`config.mk`:
```
export PLATFORM = ihp-sg13g2
export DESIGN_NAME = seg_scan_decoder
export DESIGN_NICKNAME = d
export VERILOG_FILES = /design/src/rtl/seg_scan_decoder.sv
export SDC_FILE = /design/constraint.sdc
export NUM_CORES = 1
export LEC_CHECK = 0
export BUFFER_PORTS_ARGS = -buffer_cell sg13g2_buf_2
export CORE_MARGIN = 25
export CORE_UTILIZATION = 60
export DETAILED_ROUTE_END_ITERATION = 8
export PLACE_DENSITY = 0.92
export SETUP_SLACK_MARGIN = 0.02
export SLEW_MARGIN = 40
export SYNTH_ARGS = -nofsm -noshare
export SYNTH_HDL_FRONTEND = slang
export SYNTH_SLANG_ARGS = --single-unit
```
`constraint.sdc`:
```
create_clock -name clk -period 4.75 [get_ports clk]
set_clock_uncertainty 0.15 [all_clocks]
set_input_delay 1.1875 -clock clk [delete_from_list [all_inputs] [get_ports clk]]
set_output_delay 1.1875 -clock clk [all_outputs]
set_load 0.02 [all_outputs]
```
`src/rtl/seg_scan_decoder.sv`:
```
// seg_scan_decoder: receive-side monitor for a multiplexed 4-digit
// 7-segment bus. It synchronizes and debounces the {digit_sel, segments}
// word, decodes each settled pattern back to a 4-bit symbol and publishes
// complete 4-digit frames with valid/changed strobes.
//
// Optional build feature: define SEG_SCAN_FRAME_CNT_EN to get a wrapping
// 16-bit published-frame counter on frame_count. Without it frame_count
// is tied to zero and no counter logic exists.
module seg_scan_decoder #(
  parameter int SETTLE_CYCLES  = 16,
  parameter int TIMEOUT_CYCLES = 262144,
  parameter int SEG_ACTIVE_LOW = 1,
  parameter int DIG_ACTIVE_LOW = 1
) (
  input  logic        clk,
  input  logic        reset,
  input  logic [3:0]  digit_sel,
  input  logic [7:0]  segments,
  output logic [15:0] sym_out,
  output logic [3:0]  dp_out,
  output logic        frame_valid,
  output logic        changed,
  output logic        active,
  output logic        err_multi,
  output logic [15:0] frame_count
);

  localparam int CNT_W  = $clog2(SETTLE_CYCLES + 1);
  localparam int TCNT_W = $clog2(TIMEOUT_CYCLES + 1);
  localparam logic [CNT_W-1:0]  CNT_MAX   = CNT_W'(SETTLE_CYCLES);
  localparam logic [CNT_W-1:0]  CNT_FIRE  = CNT_W'(SETTLE_CYCLES - 1);
  localparam logic [TCNT_W-1:0] TCNT_MAX  = TCNT_W'(TIMEOUT_CYCLES);
  localparam logic [TCNT_W-1:0] TCNT_LAST = TCNT_W'(TIMEOUT_CYCLES - 1);

  // Lit-high gfedcba pattern to symbol code; anything unrecognised is F.
  function automatic logic [3:0] seg_decode(input logic [6:0] p);
    logic [3:0] c;
    case (p)
      7'h3F:   c = 4'h0;
      7'h06:   c = 4'h1;
      7'h5B:   c = 4'h2;
      7'h4F:   c = 4'h3;
      7'h66:   c = 4'h4;
      7'h6D:   c = 4'h5;
      7'h7D:   c = 4'h6;
      7'h07:   c = 4'h7;
      7'h7F:   c = 4'h8;
      7'h6F:   c = 4'h9;
      7'h38:   c = 4'hA;   // 'L'
      7'h76:   c = 4'hB;   // 'H'
      7'h40:   c = 4'hC;   // '-'
      7'h00:   c = 4'hD;   // blank
      default: c = 4'hF;
    endcase
    return c;
  endfunction

  // Number of digits selected in a lit-high digit mask.
  function automatic logic [2:0] sel_count(input logic [3:0] d);
    return {2'b00, d[0]} + {2'b00, d[1]} + {2'b00, d[2]} + {2'b00, d[3]};
  endfunction

  logic [11:0]       sync_p0, sync_p1, s_prev;
  logic [CNT_W-1:0]  cnt;
  logic              stable, capture;
  logic [3:0]        dig_lit;
  logic [7:0]        seg_lit;
  logic [2:0]        sel_n;
  logic [3:0]        code;
  logic [3:0]        wr_mask;
  logic              multi_hit;
  logic [3:0]        seen, seen_next;
  logic              pub_trig, pub_vld_p0;
  logic [15:0]       shadow_sym;
  logic [3:0]        shadow_dp;
  logic              pub_once;
  logic [TCNT_W-1:0] tcnt;

  // Settle detection, normalization, decode and frame-complete detection.
  always_comb begin
    stable    = (sync_p1 == s_prev);
    capture   = stable && (cnt == CNT_FIRE);
    dig_lit   = (DIG_ACTIVE_LOW != 0) ? ~sync_p1[11:8] : sync_p1[11:8];
    seg_lit   = (SEG_ACTIVE_LOW != 0) ? ~sync_p1[7:0]  : sync_p1[7:0];
    sel_n     = sel_count(dig_lit);
    code      = seg_decode(seg_lit[6:0]);
    wr_mask   = 4'h0;
    multi_hit = 1'b0;
    if (capture) begin
      if (sel_n == 3'd1)      wr_mask   = dig_lit;
      else if (sel_n >= 3'd2) multi_hit = 1'b1;
    end
    // A capture landing on the publish cycle starts the next frame.
    seen_next = (pub_vld_p0 ? 4'h0 : seen) | wr_mask;
    pub_trig  = (wr_mask != 4'h0) && (seen_next == 4'hF);
  end

  // Two-flop synchronizer, previous-word register and saturating settle count.
  always_ff @(posedge clk or posedge reset) begin
    if (reset) begin
      sync_p0 <= '0;
      sync_p1 <= '0;
      s_prev  <= '0;
      cnt     <= '0;
    end else begin
      sync_p0 <= {digit_sel, segments};
      sync_p1 <= sync_p0;
      s_prev  <= sync_p1;
      if (!stable)             cnt <= '0;
      else if (cnt != CNT_MAX) cnt <= cnt + CNT_W'(1);
    end
  end

  // Shadow slot writes, seen mask and the publish request for the next edge.
  always_ff @(posedge clk or posedge reset) begin
    if (reset) begin
      shadow_sym <= 16'hDDDD;
      shadow_dp  <= 4'h0;
      seen       <= 4'h0;
      pub_vld_p0 <= 1'b0;
    end else begin
      for (int i = 0; i < 4; i++) begin
        if (wr_mask[i]) begin
          shadow_sym[4*i +: 4] <= code;
          shadow_dp[i]         <= seg_lit[7];
        end
      end
      seen       <= seen_next;
      pub_vld_p0 <= pub_trig;
    end
  end

  // ---- publish stage: shadow copied to outputs one edge after completion ----
  // Published frame registers and the valid/changed strobes.
  always_ff @(posedge clk or posedge reset) begin
    if (reset) begin
      sym_out     <= 16'hDDDD;
      dp_out      <= 4'h0;
      frame_valid <= 1'b0;
      changed     <= 1'b0;
      pub_once    <= 1'b0;
    end else begin
      frame_valid <= pub_vld_p0;
      changed     <= pub_vld_p0 &&
                     (!pub_once || ({shadow_sym, shadow_dp} != {sym_out, dp_out}));
      if (pub_vld_p0) begin
        sym_out  <= shadow_sym;
        dp_out   <= shadow_dp;
        pub_once <= 1'b1;
      end
    end
  end

  // Activity timeout: any slot write re-arms, silence for TIMEOUT_CYCLES drops active.
  always_ff @(posedge clk or posedge reset) begin
    if (reset) begin
      tcnt   <= '0;
      active <= 1'b0;
    end else if (wr_mask != 4'h0) begin
      tcnt   <= '0;
      active <= 1'b1;
    end else if (tcnt != TCNT_MAX) begin
      tcnt <= tcnt + TCNT_W'(1);
      if (tcnt == TCNT_LAST) active <= 1'b0;
    end
  end

  // Sticky multi-select error, cleared only by reset.
  always_ff @(posedge clk or posedge reset) begin
    if (reset)          err_multi <= 1'b0;
    else if (multi_hit) err_multi <= 1'b1;
  end

`ifdef SEG_SCAN_FRAME_CNT_EN
  logic [15:0] fcnt;

  // Published-frame counter, wraps naturally at 16 bits.
  always_ff @(posedge clk or posedge reset) begin
    if (reset)           fcnt <= 16'h0;
    else if (pub_vld_p0) fcnt <= fcnt + 16'h1;
  end

  assign frame_count = fcnt;
`else
  assign frame_count = 16'h0;
`endif

endmodule

```
==> results of run 1 <==
## worst max-delay path: cells and delay by family
kind	cells	cell delay, ns
buf+inv	6	1.06
## cell type report
| type | count | share of cell area, % |
|---|---|---|
| clock inverter | 2 | 0.1134 |
| sequential | 110 | 56.12 |
| multi-input combinational | 265 | 30.82 |
| tie | 16 | 1.209 |
| inverter | 24 | 1.361 |
| timing repair buffer | 74 | 6.293 |
| clock buffer | 17 | 4.082 |
## report_power, final
part | internal [uW] | switching, uW
registers | 1250 | 7.57
clock network | 256 | 205
logic | 15.6 | 33.5
total | 1520 | 246
## kinds of logic after synthesis
| family | count (synthesis) | synth area share [%] |
|---|---|---|
| simple gates | 146 | 14.79 |
| flops | 110 | 61.61 |
| xor+xnor | 56 | 9.293 |
| buf+inv | 58 | 4.480 |
| mux | 26 | 5.393 |
| other cells | 1 | 0.08297 |
| compound gates | 37 | 4.354 |
## registers in the layout, indices dropped and copies added, names as in the netlist
signal	flops
sync_p0	12
shadow_sym	16
sync_p1	12
shadow_dp	4
frame_valid	1
seen	4
pub_once	1
sym_out	16
changed	1
err_multi	1
tcnt	19
cnt	5
pub_vld_p0	1
s_prev	12
active	1
dp_out	4
## worst max-delay path by stage
stage	endpoint	slack (ns)	startpoint
2_1_floorplan	active$_DFFE_PP0P_	1.32	reset
3_3_place_gp	sym_out[3]$_DFFE_PP1P_	2.23	reset
3_5_place_dp	sym_out[3]$_DFFE_PP1P_	2.17	reset
4_1_cts	sym_out[3]$_DFFE_PP1P_	2.51	reset
5_1_grt	sym_out[3]$_DFFE_PP1P_	2.43	reset
6_report	sym_out[3]$_DFFE_PP1P_	2.51	reset
## through the flow
stage / std cells / area [um2]
floorplan: 449 / 8856
global placement: 489 / 9199
detailed placement: 489 / 9199
CTS: 508 / 9602
global route: 508 / 9602
finish: 508 / 9602
## metal layers
layer	share of wire, %	vias to the layer above	global-route usage (%)
Metal1	-	1676	-
Metal2	57	1465	18.43
Metal3	40	84	9.370
Metal4	3.6	0	0.4051
Metal5	0	-	0
## cell usage in the layout, fill, tap and decap left out
master / count
buf_4: 1
and3_1: 1
o21ai_1: 21
or4_1: 1
nand3_1: 16
nor4_1: 17
nand2_1: 29
and2_1: 7
nor2_1: 36
nor2b_2: 2
dfrbpq_1: 110
buf_2: 37
and4_1: 3
a21oi_1: 4
tielo: 16
xor2_1: 26
nor3_1: 6
nand4_1: 11
a221oi_1: 5
inv_1: 26
nand2b_1: 8
xnor2_1: 30
or2_1: 3
nor2b_1: 5
nand3b_1: 1
a21o_1: 3
buf_1: 37
buf_8: 16
a22oi_1: 4
mux2_1: 26
==> run metrics, run 1 <==
# DRC 0; GPL Wtd Cong 0.4955; critical path class input port to asynchronous set/reset pin; die width 170.7 um; # clock sinks 110; via-per-instance ratio 6.348; Post-Syn Area 8747 um2; area occupied by multi-input gates 2959 um2; Detailed Route Iter0 Violations 262; number of global-route vias before repair 3342; layout cell share with drive strength beyond 1 11.02%; Yosys cell types 29; slowest stage cell on the critical path buf_1; Pwr Total 1769 uW; delay of the slowest cell on the worst path 0.25 ns; CP cell instances buf_2 -> inv_1 -> buf_1 -> buf_1 -> buf_1 -> buf_1; RR Startpoint sync_p1[8]$_DFF_PP0_; synthesis-stage register bit count 110; final hold violation count 0; Final Max Slew Viols 0; outcome finished with violations; # port buffers 37; Core Rows 31; Syn Area/Cell 20.15 um2; DRT Metal2 WL 7916 um; Metal4 wire len 496 um; cell mode on critical path buf_1; Synth-to-Final Area Change 9.770%; Final Util 68.28%; setup TNS 0 ns; hold-critical path depth 0; Rel. slew slack 76.03%; Metal3 wire length 5557 um; Tmin final 2.236 ns; total number of vias 3225; top achievable clock speed 447.1 MHz; pin count of the biggest net entering global routing 17; first-pass GRT wire length 22570 um; nets 522; Tapcells 0; CTS buffer count 17; most common cell in the netlist dfrbpq_1; period utilisation layout 47.08%; Pre-antenna DRT Iters 4; Synth top cells by count 110 x dfrbpq_1, 36 x nor2_1, 30 x xnor2_1; RSZ-0062 raised after global routing no; CP Launch Type input port; reg2reg path depth 5; WL final 13970 um; Min-Delay Endpoint sync_p1[0]$_DFF_PP0_; Worst-Skew Late Latency 0.34 ns; initial antenna violation count 0; final worst setup slack 2.514 ns; total grt overflow 0; Pwr per Cell Area 184.2 nW/um2; synth top area cells dfrbpq_1 62%, mux2_1 5.4%, xnor2_1 5.0%, xor2_1 4.3%, nor2_1 3.0%; WL per Instance 27.50 um; Post-CTS Hold Fix Bufs 0; setup repair bufs after CTS 0; core footprint 14060 um2; ANT cells 0; DP Worst Slack 2.175 ns; clock slew at reported path FFs 0.04 ns; Leak 0.3379 uW; Critical Path AT 2.25 ns; CTS tree done; Hold Path Class register to register; CP Data Required Time 4.76 ns; DP HPWL 10510 um; Top FF cell, synth dfrbpq_1; CP Max Fanout 8; Slew @ Worst Pin 0.6011 ns; # setup viols final 0; Yosys Warn Count 1; Detail Route Antenna Nets 0; failing checks max-fanout violations; fillers 618; starting density of the core 62.21%; Worst setup EP type asynchronous set/reset pin; Max-cap violations 0; Post-CTS Resized 0; hold_sp sync_p0[0]$_DFF_PP0_; Reg area 5389 um2; Clock Tree Root buf_4; post-synth top area share 61.61%; Final Hold Slack 0.04372 ns; Die H 170.7 um; max-fanout violation count 1; Post-Synthesis Cells 434; io pins 54; Synth area leader dfrbpq_1; Die ar. 29150 um2; R2R Path End pub_vld_p0$_DFF_PP0_; R2R Setup Slk 2.65 ns; H-Tree Depth 4; sequential-to-total area share from yosys stat 61.61%; Total Routing Usage GR 6.777%; clock buffer depth 2; Max VDD drop 3.119 mV
Power figures use the tool's default switching activity.
==> run 2, diff against run 1 <==
--- a/config.mk
+++ b/config.mk
@@ -7,9 +7,9 @@
 export LEC_CHECK = 0
 export BUFFER_PORTS_ARGS = -buffer_cell sg13g2_buf_2
 export CORE_MARGIN = 25
-export CORE_UTILIZATION = 60
+export CORE_UTILIZATION = 52
 export DETAILED_ROUTE_END_ITERATION = 8
-export PLACE_DENSITY = 0.92
+export PLACE_DENSITY = 0.86
 export SETUP_SLACK_MARGIN = 0.02
 export SLEW_MARGIN = 40
 export SYNTH_ARGS = -nofsm -noshare
==> constraint.sdc (replaced) <==
create_clock -name clk -period 1.9 [get_ports clk]
set_clock_uncertainty 0.15 [all_clocks]
set_input_delay 0.475 -clock clk [delete_from_list [all_inputs] [get_ports clk]]
set_output_delay 0.475 -clock clk [all_outputs]
set_load 0.02 [all_outputs]
==> run 2 against run 1 <==
The run still ends with max-fanout violations unresolved. Sequential cell count stayed put. Clock power grew to 2.5 times the previous value. Total power increased to 2.5 times the previous value.
==> run metrics, run 2 (synthesized netlist as in run 1, its figures left out) <==
max reg flops 19 (unchanged); setup repair bufs after CTS 0 (unchanged); period utilisation layout 91.65%; Worst-Skew Late Latency 0.34 ns (about the same); Slew @ Worst Pin 0.2915 ns (-0.3095 ns); # DRC 0 (unchanged); Switch Pwr 618.8 uW (+150%); Sequential Power Share 71.0% (-0.2 points); number of global-route vias before repair 3357 (+0.45%); R2R Path End shadow_sym[15]$_DFFE_PP1P_; Die ar. 32290 um2 (+11%); top achievable clock speed 574.3 MHz; Detail Route Antenna Nets 0 (unchanged); Leak 0.4615 uW (+37%); Die H 179.7 um (+5.2%); die width 179.7 um (+5.2%); failing checks max-fanout violations; Hold Path Class register to register; CP Launch Type register; Final Hold Slack 0.04434 ns (+0.0006247 ns); Clock Tree Root buf_4; initial antenna violation count 0 (unchanged); fillers 792 (+28%); max-fanout violation count 1 (unchanged); pin count of the biggest net entering global routing 17 (unchanged); Total Routing Usage GR 5.939% (-0.84 points); core footprint 16110 um2 (+15%); CP endpoint shadow_sym[15]$_DFFE_PP1P_; Biggest register tcnt; Core Rows 33 (+6.5%); WL per Instance 26.59 um (-3.3%); CP Data Required Time 1.98 ns (-2.78 ns); Max-cap violations 0 (unchanged); setup TNS 0 ns (unchanged); via-per-instance ratio 6.265 (-1.3%); ANT cells 0 (unchanged); clock slew at reported path FFs 0.04 ns (about the same); RR Startpoint sync_p1[8]$_DFF_PP0_; DP HPWL 10380 um (-1.2%); total number of vias 3214 (-0.34%); most common cell after layout, fill and taps aside dfrbpq_1; Tapcells 0 (unchanged); Detailed Route Iter0 Violations 203 (-23%); clock share of power 26.1% (about the same); RSZ-0062 raised after global routing no; GPL Wtd Cong 0.4988 (+0.67%); io pins 54 (unchanged); critical path class register to register; reg2reg path depth 6 (+1); layout cell share with drive strength beyond 1 12.09% (+1.1 points); Final Max Slew Viols 0 (unchanged); Synth-to-Final Area Change 10.31%; # port buffers 37 (unchanged); H-Tree Depth 4 (unchanged); Pre-antenna DRT Iters 4 (unchanged); Int Pwr 3810 uW (+150%); WL final 13640 um (-2.4%); total grt overflow 0 (unchanged); CP Max Fanout 8 (unchanged); switching part of the total 13.97% (+0.082 points); first-pass GRT wire length 21720 um (-3.8%); clock buffer depth 2 (unchanged); largest registers tcnt (19), shadow_sym (16), sym_out (16); final hold violation count 0 (unchanged); Logic pwr share 2.9% (about the same); most frequent cells in the layout 110 x dfrbpq_1, 42 x buf_2, 37 x buf_1, 36 x nor2_1, 30 x xnor2_1; Post-CTS Hold Fix Bufs 0 (unchanged); CTS buffer count 17 (unchanged); starting density of the core 54.31% (-7.9 points); Critical Path AT 1.82 ns (-0.43 ns); outcome finished with violations; Setup crit start sync_p1[8]$_DFF_PP0_; Worst setup EP type register; Final Util 59.91% (-8.4 points); # clock sinks 110 (unchanged); R2R Setup Slk 0.16 ns (-2.49 ns); # setup viols final 0 (unchanged); Max VDD drop 3.640 mV (+17%); Post-CTS Resized 0 (unchanged); Tmin final 1.741 ns; CTS tree done; nets 527 (+0.96%); Rel. slew slack 88.37% (+12 points); Pwr per Cell Area 459.1 nW/um2 (+150%)
run 2: changes by cell type in the layout (fill, tap and decap cells not counted), sizes merged:
cell  previous run  this run
buf             91        96
run 2: how the worst min path moves through the flow:
| stage | from | to | slack (ns) | cells past startpoint |
|---|---|---|---|---|
| after floorplan | sync_p0[0]$_DFF_PP0_ | sync_p1[0]$_DFF_PP0_ | 0.03 | 0 |
| after global placement | sync_p0[10]$_DFF_PP0_ | sync_p1[10]$_DFF_PP0_ | 0.04 | 0 |
| after detailed placement | sync_p0[0]$_DFF_PP0_ | sync_p1[0]$_DFF_PP0_ | 0.04 | 0 |
| after CTS | sync_p0[6]$_DFF_PP0_ | sync_p1[6]$_DFF_PP0_ | 0.04 | 0 |
| after global routing | segments[1] | sync_p0[1]$_DFF_PP0_ | 0.04 | 1 |
| final | sync_p0[6]$_DFF_PP0_ | sync_p1[6]$_DFF_PP0_ | 0.04 | 0 |
run 2: metal layers:
layer | routed length, um | part of all wire [%] | global-route usage, %
Metal3 | 5879 | 43 | 9.020
Metal4 | 375 | 2.7 | 0
Metal2 | 7383 | 54 | 15.46
Metal5 | 0 | 0 | 0
run 2: critical path, stage by stage (launching register included):
cell	delay [ns]
dfrbpq_1	0.25
xor2_1	0.13
nor4_1	0.20
and4_1	0.26
nor2b_2	0.21
nor2b_2	0.23
mux2_1	0.21
run 2: final cells by class:
| cell class | instances | area, um2 | share of cell area [%] |
|---|---|---|---|
| Clock buffer | 17 | 391.9 | 4.062 |
| Multi-Input combinational cell | 265 | 2959 | 30.67 |
| Inverter | 24 | 132.5 | 1.373 |
| Timing Repair Buffer | 79 | 649.6 | 6.732 |
| Sequential cell | 110 | 5389 | 55.85 |
| Clock inverter | 2 | 10.89 | 0.1128 |
| Tie cell | 16 | 116.1 | 1.203 |
run 2: stage by stage:
stage | cells | total power, uW | cell area, um2 | worst slack, ns
detailed placement | 493 | 3302 | 9237 | 0.1867
CTS | 512 | 4447 | 9640 | 0.1734
floorplan | 449 | 3270 | 8858 | 0.1037
global route | 513 | 4543 | 9649 | 0.04665
global placement | 492 | 3295 | 9230 | 0.2088
finish | 513 | 4430 | 9649 | 0.1586
run 2: power by group through the flow:
stage               clock network (uW)  logic [uW]  registers, uW
finish                            1160         127           3150
global route                      1260         142           3140
CTS                               1180         124           3140
detailed placement                   0         124           3180
global placement                     0         118           3180
floorplan                            0        95.3           3170
==> run 3, diff against run 2 <==
--- a/config.mk
+++ b/config.mk
@@ -9,6 +9,7 @@
 export CORE_MARGIN = 25
 export CORE_UTILIZATION = 52
 export DETAILED_ROUTE_END_ITERATION = 8
+export GPL_ROUTABILITY_DRIVEN = 1
 export PLACE_DENSITY = 0.86
 export SETUP_SLACK_MARGIN = 0.02
 export SLEW_MARGIN = 40
==> constraint.sdc (replaced) <==
create_clock -name clk -period 1.4 [get_ports clk]
set_clock_uncertainty 0.15 [all_clocks]
set_input_delay 0.14 -clock clk [delete_from_list [all_inputs] [get_ports clk]]
set_output_delay 0.14 -clock clk [all_outputs]
set_load 0.02 [all_outputs]
==> run 3 against run 2 <==
Clock power is 35% higher. Sequential power is 36% higher. Sequential cell count stayed put. Non-clock buffer count is 79 higher. Via count is 7.4% higher. Critical path depth is 3 higher. Global-route usage is 0.12 points higher. Critical path type unchanged. The run ends with max-fanout violations, negative setup slack unresolved. Worst setup slack worse by 0.24 ns. Total power is 37% higher. Utilization is 6.1 points higher. First-iteration DRC count is 3.0% lower. Cell area is 10% higher.
==> run metrics, run 3 (synthesized netlist as in run 1, its figures left out) <==
Clock Tree Root buf_4; top achievable clock speed 675.7 MHz (+18%); period utilisation layout 105.7% (+14 points); most common cell after layout, fill and taps aside dfrbpq_1; most frequent cells in the layout 103 x dfrbpq_1, 75 x buf_1, 58 x buf_2, 33 x nor2_1, 30 x xnor2_1; GPL Wtd Cong 0.4949 (-0.78%); Tapcells 0 (unchanged); RSZ-0062 raised after global routing yes; Critical Path AT 1.53 ns (-0.29 ns); initial antenna violation count 0 (unchanged); via-per-instance ratio 5.829 (-7.0%); final worst setup slack -0.07986 ns (-0.2385 ns); hold_sp sync_p0[11]$_DFF_PP0_; Hold Path Class register to register; core footprint 16110 um2 (unchanged); outcome finished with violations; Pwr per Cell Area 572.5 nW/um2 (+25%); clock buffer depth 2 (unchanged); R2R Setup Slk -0.08 ns (-0.24 ns); CP cell instances xor2_1 -> nor4_2 -> and4_1 -> buf_2 -> buf_2 -> nand3_1 -> buf_4 -> buf_1 -> o21ai_1; R2R Path End seen[2]$_DFF_PP0_; RR Startpoint sync_p1[1]$_DFF_PP0_; Detail Route Antenna Nets 0 (unchanged); delay of the slowest cell on the worst path 0.21 ns (-0.05 ns); Die H 179.7 um (unchanged); Final Instance Area 10640 um2 (+10%); first-pass GRT wire length 22540 um (+3.7%); Worst-Skew Late Latency 0.34 ns (about the same); die width 179.7 um (unchanged); Core Rows 33 (unchanged); CP Launch Type register; max reg flops 19 (unchanged); # DRC 0 (unchanged); Tmin final 1.480 ns (-0.2615 ns); # clock sinks 110 (unchanged); WL per Instance 23.95 um (-9.9%); CP Max Fanout 7 (-1); total grt overflow 0 (unchanged); io pins 54 (unchanged); Pre-antenna DRT Iters 4 (unchanged); CTS tree done; Synth-to-Final Area Change 21.61%; ANT cells 0 (unchanged); H-Tree Depth 4 (unchanged); # port buffers 37 (unchanged); Die ar. 32290 um2 (unchanged); Final Max Slew Viols 0 (unchanged); pin count of the biggest net entering global routing 17 (unchanged); Worst setup EP type register; critical path class register to register; CP Data Required Time 1.45 ns (-0.53 ns); largest registers tcnt (19), shadow_sym (16), sym_out (16); WL final 14180 um (+4.0%); Max-cap violations 0 (unchanged); # setup viols final 22 (+22); total number of vias 3451 (+7.4%); starting density of the core 54.31% (unchanged); hold-critical path depth 0 (unchanged); Final Util 66.05% (+6.1 points); nets 606 (+15%); slowest stage cell on the critical path and4_1; cell mode on critical path buf_2; Post-DP Area 9725 um2 (+5.3%); CTS buffer count 17 (unchanged); Detailed Route Iter0 Violations 197 (-3.0%); Leak 0.4245 uW (-8.0%); layout cell share with drive strength beyond 1 19.26% (+7.2 points); final hold violation count 0 (unchanged); reg2reg path depth 9 (+3); failing checks max-fanout violations, negative setup slack; Min-Delay Endpoint sync_p1[11]$_DFF_PP0_; Slew @ Worst Pin 0.2346 ns (-0.05695 ns); Biggest register tcnt; Rel. slew slack 90.64% (+2.3 points); Total Routing Usage GR 6.060% (+0.12 points); max-fanout violation count 1 (unchanged); number of global-route vias before repair 3562 (+6.1%); Max VDD drop 4.474 mV (+23%); DP HPWL 10460 um (+0.73%); clock slew at reported path FFs 0.04 ns (about the same)
[run 3: power breakdown]
part           internal, uW  switching [uW]
clock                   867             703
sequential             4250            14.8
combinational           110             144
total                  5230             862
[run 3: worst max-delay path, delay by kind of cell, from the launching register on]
family,cells,cell delay [ns]
AO/OA/AOI/OAI,1,0.05
XOR/XNOR,1,0.11
buffers and inverters,4,0.38
flip-flops,1,0.20
AND/OR/NAND/NOR,3,0.45
[run 3: timing repair]
action                                  4_1_cts  5_1_grt
setup buffers                                14        7
gates resized for setup                      15       22
hold buffers                                 13        0
hold endpoints to repair                     23        0
pin swaps                                    12       15
endpoints found under the setup margin       41       49
[run 3: routing by layer]
layer | vias up | GRT usage [%] | wire, um
Metal3 | 76 | 9.360 | 5924
Metal5 | - | 0 | 0
Metal1 | 1836 | - | -
Metal4 | 0 | 0.05654 | 377
Metal2 | 1539 | 15.52 | 7879
[run 3: final cells by class]
| class | count | area, um2 |
|---|---|---|
| multi-input combinational | 265 | 3070 |
| sequential | 110 | 5401 |
| clock buffer | 17 | 391.9 |
| tie | 16 | 116.1 |
| timing repair buffer | 158 | 1511 |
| clock inverter | 2 | 10.89 |
| inverter | 24 | 136.1 |
| fill | 683 | 5469 |
[run 3: stage by stage]
stage | hold WS [ns] | power (uW) | cells | TNS [ns] | setup WS [ns]
finish | 0.04094 | 6091 | 592 | -1.231 | -0.07986
global route | 0.04651 | 6251 | 592 | -4.269 | -0.1772
CTS | 0.04204 | 6107 | 588 | -0.4810 | -0.04286
detailed placement | 0.03422 | 4513 | 542 | -2.894 | -0.1289
global placement | 0.03423 | 4506 | 542 | -1.948 | -0.1094
floorplan | 0.02223 | 4440 | 449 | -0.4273 | -0.08593
[run 3: how the worst max path moves through the flow]
stage	end	from	slack [ns]
after floorplan	shadow_sym[14]$_DFFE_PP1P_	sync_p1[3]$_DFF_PP0_	-0.09
after global placement	shadow_sym[14]$_DFFE_PP1P_	sync_p1[4]$_DFF_PP0_	-0.11
after detailed placement	shadow_sym[15]$_DFFE_PP1P_	sync_p1[4]$_DFF_PP0_	-0.13
after CTS	shadow_sym[1]$_DFFE_PP0P_	sync_p1[1]$_DFF_PP0_	-0.04
after global routing	shadow_sym[12]$_DFFE_PP1P_	sync_p1[0]$_DFF_PP0_	-0.18
final	seen[2]$_DFF_PP0_	sync_p1[1]$_DFF_PP0_	-0.08
